`config.mk`:
```
export PLATFORM = ihp-sg13g2
export DESIGN_NAME = hs_responder_fifo
export DESIGN_NICKNAME = d
export VERILOG_FILES = /design/src/rtl/hs_responder_fifo.sv
export SDC_FILE = /design/constraint.sdc
export NUM_CORES = 1
export LEC_CHECK = 0
export BUFFER_PORTS_ARGS = -buffer_cell sg13g2_buf_2
export CORE_MARGIN = 22
export CORE_UTILIZATION = 57
export DETAILED_ROUTE_END_ITERATION = 8
export PLACE_DENSITY = 0.86
export SLEW_MARGIN = 20
export SYNTH_ARGS = -nofsm -noshare
export SYNTH_HDL_FRONTEND = slang
export SYNTH_SLANG_ARGS = --single-unit
```
`constraint.sdc`:
```
create_clock -name clk -period 1.7 [get_ports clk]
set_clock_uncertainty 0.2 [all_clocks]
set_input_delay 0.17 -clock clk [delete_from_list [all_inputs] [get_ports clk]]
set_output_delay 0.17 -clock clk [all_outputs]
set_load 0.02 [all_outputs]
```
`src/rtl/hs_responder_fifo.sv`:
```
// Four-phase handshake responder feeding a first-word-fall-through FIFO; ack_out rises 3 edges after req_in.
// A full FIFO stalls the acknowledge until a pop frees an entry.
module hs_responder_fifo #(
    parameter int DATA_W = 16,
    parameter int DEPTH  = 4
) (
    input  logic                     clk,
    input  logic                     reset,
    input  logic                     req_in,
    input  logic [DATA_W-1:0]        data_in,
    output logic                     ack_out,
    output logic                     out_valid,
    output logic [DATA_W-1:0]        out_data,
    input  logic                     out_ready,
    output logic [$clog2(DEPTH):0]   count,
    output logic                     proto_err
);

    localparam int AW = $clog2(DEPTH);
    localparam int CW = AW + 1;

    typedef enum logic {IDLE, ACKED} state_t;

    state_t             state;
    state_t             state_nxt;
    logic               req_meta;
    logic               req_s;
    logic               req_s_q;
    logic [AW-1:0]      wr_ptr;
    logic [AW-1:0]      rd_ptr;
    logic [DATA_W-1:0]  mem [DEPTH];
    logic               full;
    logic               push;
    logic               pop;
    logic               withdraw;

    always_ff @(posedge clk or posedge reset) begin
        if (reset) begin
            req_meta <= 1'b0;
            req_s    <= 1'b0;
            req_s_q  <= 1'b0;
        end else begin
            req_meta <= req_in;
            req_s    <= req_meta;
            req_s_q  <= req_s;
        end
    end

    always_ff @(posedge clk or posedge reset) begin
        if (reset) state <= IDLE;
        else       state <= state_nxt;
    end

    always_comb begin
        state_nxt = state;
        push      = 1'b0;
        case (state)
            IDLE: begin
                if (req_s && !full) begin
                    push      = 1'b1;
                    state_nxt = ACKED;
                end
            end
            ACKED: begin
                if (!req_s) state_nxt = IDLE;
            end
            default: state_nxt = IDLE;
        endcase
    end

    assign ack_out   = (state == ACKED);
    assign full      = (count == CW'(DEPTH));
    assign out_valid = (count != '0);
    assign out_data  = mem[rd_ptr];
    assign pop       = out_valid & out_ready;
    // Request dropped while still waiting in IDLE: the initiator gave up without an ack.
    assign withdraw  = (state == IDLE) && req_s_q && !req_s;

    always_ff @(posedge clk) begin
        if (push) mem[wr_ptr] <= data_in;
    end

    always_ff @(posedge clk or posedge reset) begin
        if (reset) begin
            wr_ptr    <= '0;
            rd_ptr    <= '0;
            count     <= '0;
            proto_err <= 1'b0;
        end else begin
            if (push) wr_ptr <= wr_ptr + AW'(1);
            if (pop)  rd_ptr <= rd_ptr + AW'(1);
            case ({push, pop})
                2'b10:   count <= count + CW'(1);
                2'b01:   count <= count - CW'(1);
                default: count <= count;
            endcase
            if (withdraw) proto_err <= 1'b1;
        end
    end

endmodule

```
==> results.txt, run 1 <==
* CTS-repair resized insts: 0
- Part of the total power dissipated in combinational logic: 28.2%
- Data required, critical path: 1.33 ns
- Count of synthesis-stage warnings from yosys: 1
- Net switching is 22.4% of the power.
- Insertion delay to the later sink of the worst-skew pair: 0.33 ns
- Once layout is done, the placed cells without fillers occupy 7650 sq um.
- DRC: 0
- Clock network fraction of design power: 16.6%
- Overall routing resource usage: 6.22%
- The first global-routing pass estimated 14.8 mm of wire.
* Metal2 WL: 5.48 mm
- Die outline width: 147 um
* Number of max-fanout violations in the final report: 1
- Count of mapped cells out of synthesis: 212
- 42 I/O pins were placed.
- The slowest stage of the critical path belongs to the cell sg13g2_mux4_1.
* Wire length on Metal3: 3.71 mm
* Count of max-cap constraint violations: 0
* Number of buffers created by CTS: 17
- The total overflow left after global routing is 0.
* Final min period: 1.54 ns
- Across the placement rows, the number of tap cells is 0.
- The synthesized design contains 76 register bits.
- Entering global routing, the biggest net connects 17 pins.
* Floorplan die area: 21700 sq um
- Of the cells placed in the final design, the portion with a size suffix greater than 1 is 20.1%.
- TritonCTS clock tree: done
- The congestion estimate from routability-driven global placement came to 0.487.
- Vias in the first global route: 2185
- Peak supply drop: 8.91 mV
- Summing all placed instances gives a cell area of 6930 sq um.
- Critical path class: register to output port
- For this design the total switching power over the nets is 1.58 mW.
* Internal power: 5.45 mW
* Floorplan row count: 27
* Count of final max-slew check failures: 0
- Buffers inserted to repair hold after CTS numbered 19.
- Worst Setup Start Kind: register
- The min-delay analysis places its worst path in the category primary input to async pin.
- Number of hold violations in the final report: 0
* ANT nets after route: 0
- Final setup violation count: 0
- Max incr delay on CP: 0.30 ns
- P_leak: 242 nW
- The critical path goes through buf_1, mux4_1, buf_2.
- In this run the mean area of a mapped cell was 28.7 sq um.
* Unrepaired setup endpoints after global routing: false
- Number of clock sinks: 76
* Failing checks: fanout limit
- In this run the worst path has a maximum fanout of 5.
- Across all layers, the routed design uses 2023 vias.
- Metal4 wirelength from detailed routing: 165 um
* Clock input transition at the sequential cells of the worst setup and hold paths: 0.03 ns
* Number of iterations in the first detailed-routing pass: 4
- Maximum level of the CTS H-tree: 4
- Clock buffer depth: 2
- Power per standard cell area: 919 nW/um^2
- The initial antenna violation count is 0.
* Chip Height: 147 um
- The floorplan step defined a core boundary enclosing 10500 sq um.
* Synthesis-to-finish area growth: 25.8%
- Cell at the root of the clock tree: sg13g2_buf_4
- Sequential-to-total area share from yosys stat: 61.2%
- Headroom to the max-slew limit came out at 89.3%.
- Final cycle utilization of the critical path: 90.5%
- In this run, the number of DRC markers left after iteration 0 of detailed routing was 123.
- In the routed layout, each cell is associated on average with a via count of 5.56.
* Antenna Diode Count: 0
- Port buffering added 41 buffers.
* Category of the worst setup path capture point: output port
- Based on the critical path, the design can be clocked at up to 650 MHz.
- Number of nets in the finished design: 382
* Worst hold slack after final layout: 0.0103 ns
* Measured slew at the worst slew-check pin: 0.268 ns
- Post-layout util: 72.7%
- For this run, the leading register cell type out of synthesis is sg13g2_dfrbpq_1.
- Placed wire-length estimate after detailed placement: 7.05 mm
* Average wire per cell in the routed design: 25.7 um
* Total standard cell area after synthesis: 6080 sq um
* Run status: finished with violations
* Starting density of the core: 57.7%
- Setup TNS: 0 ns
- Sequential cells account for 55.1% of the total power.
* Setup Buffers After CTS: 0
- Total detailed-routing wirelength: 9.35 mm
- STA puts the critical path data arrival time at 1.17 ns.
- Count of distinct cell types in the synthesized netlist: 28
## cell families after synthesis
logic type	synth area share [%]
other	0.119
flip-flops	61.2
AO/OA/AOI/OAI	1.25
XOR/XNOR	0.955
buffers and inverters	2.39
multiplexers	29.3
AND/OR/NAND/NOR	4.77
## final timing paths
path                           start     endpoint  slack (ns)  cells after the start
max in group asynchronous      reset    wr_ptr[1]        1.07                      3
setup / recovery           rd_ptr[0]  out_data[2]        0.16                      3
hold reg to reg                req_s      req_s_q        0.06                      0
min in group clk               req_s      req_s_q        0.06                      0
hold / removal                 reset     count[0]        0.01                      2
setup reg to reg               req_s    mem[1][7]        0.27                      5
## stage by stage
stage	total power, mW	instances	setup WS [ns]
after floorplan	5.27	275	0.248
after global placement	5.83	324	0.313
after detailed placement	5.90	324	0.280
after CTS	7.10	364	0.129
after global routing	7.34	364	0.0812
final	7.03	364	0.161
## synth_stat cells (3+ instances only)
| master | n | area (sq um) |
|---|---|---|
| sg13g2_buf_1 | 3 | 21.8 |
| sg13g2_buf_2 | 6 | 54.4 |
| sg13g2_dfrbpq_1 | 76 | 3720 |
| sg13g2_inv_1 | 4 | 21.8 |
| sg13g2_mux2_1 | 58 | 1050 |
| sg13g2_mux2_2 | 6 | 120 |
| sg13g2_mux4_1 | 16 | 610 |
| sg13g2_nand2_1 | 3 | 21.8 |
| sg13g2_nand2b_1 | 4 | 36.3 |
| sg13g2_nand4_1 | 3 | 32.7 |
| sg13g2_nor2_1 | 3 | 21.8 |
| sg13g2_nor3_1 | 3 | 27.2 |
| sg13g2_o21ai_1 | 5 | 45.4 |
| sg13g2_xnor2_1 | 4 | 58.1 |
## cell type report
cell class / instances / area [sq um]
Sequential cell: 76 / 3720
Inverter: 4 / 21.8
Multi-Input combinational cell: 120 / 2210
Fill cell: 417 / 2880
Clock inverter: 4 / 21.8
Timing Repair Buffer: 79 / 824
Clock buffer: 17 / 392
Tie cell: 64 / 464
## critical path, delay by kind of cell (launching register included)
family   cells  cell delay (ns)
mux          1             0.30
flops        1             0.19
buf+inv      2             0.34
## registers in the layout (all words and copies together), names as in the netlist
| signal | count |
|---|---|
| proto_err | 1 |
| req_s | 1 |
| ack_out | 1 |
| req_meta | 1 |
| wr_ptr | 2 |
| rd_ptr | 2 |
| req_s_q | 1 |
| mem | 64 |
| count | 3 |
## power by group through the flow
stage               Combinational (mW)  Clock, mW  Sequential [mW]
floorplan                         1.49          0             3.78
global placement                  1.95          0             3.88
detailed placement                1.99          0             3.91
CTS                               2.03       1.19             3.88
global route                      2.14       1.26             3.95
finish                            1.98       1.17             3.88
## routing by layer
metal / vias to the layer above / track usage [%] / share of wire (%)
Metal5: - / 0 / 0
Metal4: 0 / 0 / 1.8
Metal3: 40 / 8.98 / 40
Metal2: 888 / 16.9 / 59
Metal1: 1095 / - / -
## placed cells by master (no fill, tap or decap), types with 2 or more instances in the layout
cell,synthesis,final
sg13g2_a21oi_1,2,2
sg13g2_and3_1,2,2
sg13g2_buf_1,3,17
sg13g2_buf_2,6,43
sg13g2_buf_8,2,16
sg13g2_dfrbpq_1,76,76
sg13g2_dlygate4sd3_1,0,19
sg13g2_inv_1,4,8
sg13g2_mux2_1,58,58
sg13g2_mux2_2,6,6
sg13g2_mux4_1,16,16
sg13g2_nand2_1,3,3
sg13g2_nand2b_1,4,4
sg13g2_nand3_1,2,2
sg13g2_nand4_1,3,3
sg13g2_nor2_1,3,3
sg13g2_nor3_1,3,3
sg13g2_o21ai_1,5,5
sg13g2_tiehi,1,64
sg13g2_xnor2_1,4,4
(Power assumes the default switching activity.)
==> run 2: changes to the inputs <==
--- a/config.mk
+++ b/config.mk
@@ -8,2 +8,3 @@
 export BUFFER_PORTS_ARGS = -buffer_cell sg13g2_buf_2
+export CAP_MARGIN = 20
 export CORE_MARGIN = 22
--- a/constraint.sdc
+++ b/constraint.sdc
@@ -4,2 +4,2 @@
 set_output_delay 0.17 -clock clk [all_outputs]
-set_load 0.02 [all_outputs]
+set_load 0.1 [all_outputs]
==> results.txt, run 2 (synthesis results as in run 1) <==
* Leading cell types in the layout, fill and taps excluded: 75 x sg13g2_dfrbpq_1, 64 x sg13g2_tiehi, 58 x sg13g2_mux2_1
- The fmax came to 629 MHz (-3.2%).
* Number of iterations in the first detailed-routing pass: 4 (unchanged)
- The first-pass GRT wire length is 15.7 mm (+6.6%).
- Port Buffers: 41 (unchanged)
* Number of hold violations in the final report: 0 (unchanged)
- The flow ran to the end, but the final reports show violations.
- Floorplan row count: 27 (unchanged)
* Final cycle utilization of the critical path: 93.5% (+2.9 points)
* Unrepaired setup endpoints after global routing: false
* Number of clock sinks: 76 (unchanged)
* TritonCTS clock tree: done
- The die area is 21700 sq um (unchanged).
* DRC: 0 (unchanged)
- Number of buffers created by CTS: 17 (unchanged)
* Chip Height: 147 um (unchanged)
- The number of top-level design ports is 42 (unchanged).
- Antenna Diode Count: 0 (unchanged)
- In the final layout, the registers with the most flip-flops are mem (64), count (3).
- Insertion delay to the later sink of the worst-skew pair: 0.34 ns (about the same)
- Most common library cell in the layout ignoring fill and taps: sg13g2_dfrbpq_1
* Count of max-cap constraint violations: 0 (unchanged)
* Average wire per cell in the routed design: 26.4 um (+2.6%)
- The fraction of layout instances using a drive strength above 1 is 21.1% (+1.0 points).
- Final setup violation count: 0 (unchanged)
- Critical path class: register to output port
- Die outline width: 147 um (unchanged)
* Tapcell Cnt: 0 (unchanged)
* Vias in the first global route: 2277 (+4.2%)
- The clock edge transition at the registers on the reported setup and hold paths came to 0.03 ns (about the same).
- The final critical path time including I/O delays and setup is 1.59 ns (+0.0501 ns).
* Maximum number of pins on one net before global-route repair: 17 (unchanged)
- The worst setup path is captured at an output port.
- The initial antenna violation count came to 0 (unchanged).
- The DRC marker count from the first detailed-route iteration was 145 (+18%).
- The register-to-register setup slack came to 0.25 ns (-0.02 ns).
- Register containing the most flip-flops in the final layout: mem
- Total detailed-routing wirelength: 9.89 mm (+5.7%)
- Setup TNS: 0 ns (unchanged)
- The final estimated routing congestion in global placement was 0.483 (-0.92%).
- The post-CTS setup-driven buffer insertion count came to 0 (unchanged).
* Number of nets in the finished design: 382 (unchanged)
- The number of flip-flops under the largest register name is 64 (unchanged).
* Worst slew margin relative to its limit: 87.7% (-1.6 points)
- The overall via count from detail_route was 2101 (+3.9%).
* Measured slew at the worst slew-check pin: 0.309 ns (+0.0413 ns)
* Number of max-fanout violations in the final report: 1 (unchanged)
- Placed wire-length estimate after detailed placement: 7.37 mm (+4.4%)
* Maximum level of the CTS H-tree: 4 (unchanged)
- The required time at the worst-slack endpoint came to 1.33 ns (about the same).
* Overall routing resource usage: 6.67% (+0.45 points)
- Failing checks: fanout limit
- Data arrival time of the worst path: 1.22 ns (+0.05 ns)
* Count of final max-slew check failures: 0 (unchanged)
- Starting density of the core: 57.7% (unchanged)
- STA classifies the critical path startpoint as a register.
* ANT nets after route: 0 (unchanged)
- Cell at the root of the clock tree: sg13g2_buf_4
* Clock buffer depth: 2 (unchanged)
* Largest fanout on the critical path: 6 (+1)
- The min-delay analysis places its worst path in the category register to register.
- The remaining global-route overflow was 0 (unchanged).
- Synthesis-to-finish area growth: 32.2%
* Area of the core: 10500 sq um (unchanged)
* Per-cell via count in the routed design: 5.60 (+0.81%)
## run 2: cell count changes in the layout (fill, tap and decap cells not counted), sizes merged
cell | previous run | this run
dlygate4sd3 | 19 | 20
buf | 77 | 87
## run 2: area by class of cell
class / count / area (sq um)
Sequential cell: 76 / 3720
Fill cell: 378 / 2490
Timing Repair Buffer: 79 / 1130
Clock buffer: 28 / 472
Clock inverter: 4 / 21.8
Multi-Input combinational cell: 120 / 2210
Tie cell: 64 / 464
Inverter: 4 / 21.8
## run 2: per-layer routing
layer	GRT usage [%]	routed length, um	share of wire [%]
Metal5	0	0	0
Metal4	0	170	1.7
Metal2	18.3	5810	59
Metal3	9.52	3910	40
## run 2: final timing paths
check | startpoint | endpoint | depth (start not counted)
max in group asynchronous | reset | rd_ptr[0] | 4
worst min register to register | req_s | req_s_q | 0
min in group asynchronous | reset | count[2] | 3
worst min-delay path | req_s | req_s_q | 0
worst max register to register | req_s | mem[3][2] | 4
worst max-delay path | rd_ptr[0] | out_data[14] | 3
## run 2: critical path, stage by stage, from the launching register on
cell and delay, ns:
sg13g2_dfrbpq_1 0.21, sg13g2_buf_2 0.20, sg13g2_mux4_1 0.28, sg13g2_buf_2 0.20
## run 2: through the flow
stage	utilization [%]	instances	worst slack [ns]	instance area (sq um)	hold slack (ns)
finish	76.4	375	0.111	8040	0.0562
global route	76.4	375	0.0321	8040	0.0677
CTS	76.3	375	0.0286	8040	0.0561
detailed placement	68.5	323	0.265	7220	-0.0158
global placement	68.5	323	0.290	7220	-0.0162
floorplan	-	275	0.0240	6540	-0.0164
## run 2: repair_timing
action,4_1_cts,5_1_grt
resized for setup,1,2
endpoints found under the hold margin,75,0
setup endpoints to repair,2,5
hold buffers,20,0
Power of run 2 is not shown: default switching activity piles up to over one toggle a cycle in this logic, so the estimate is an artifact.
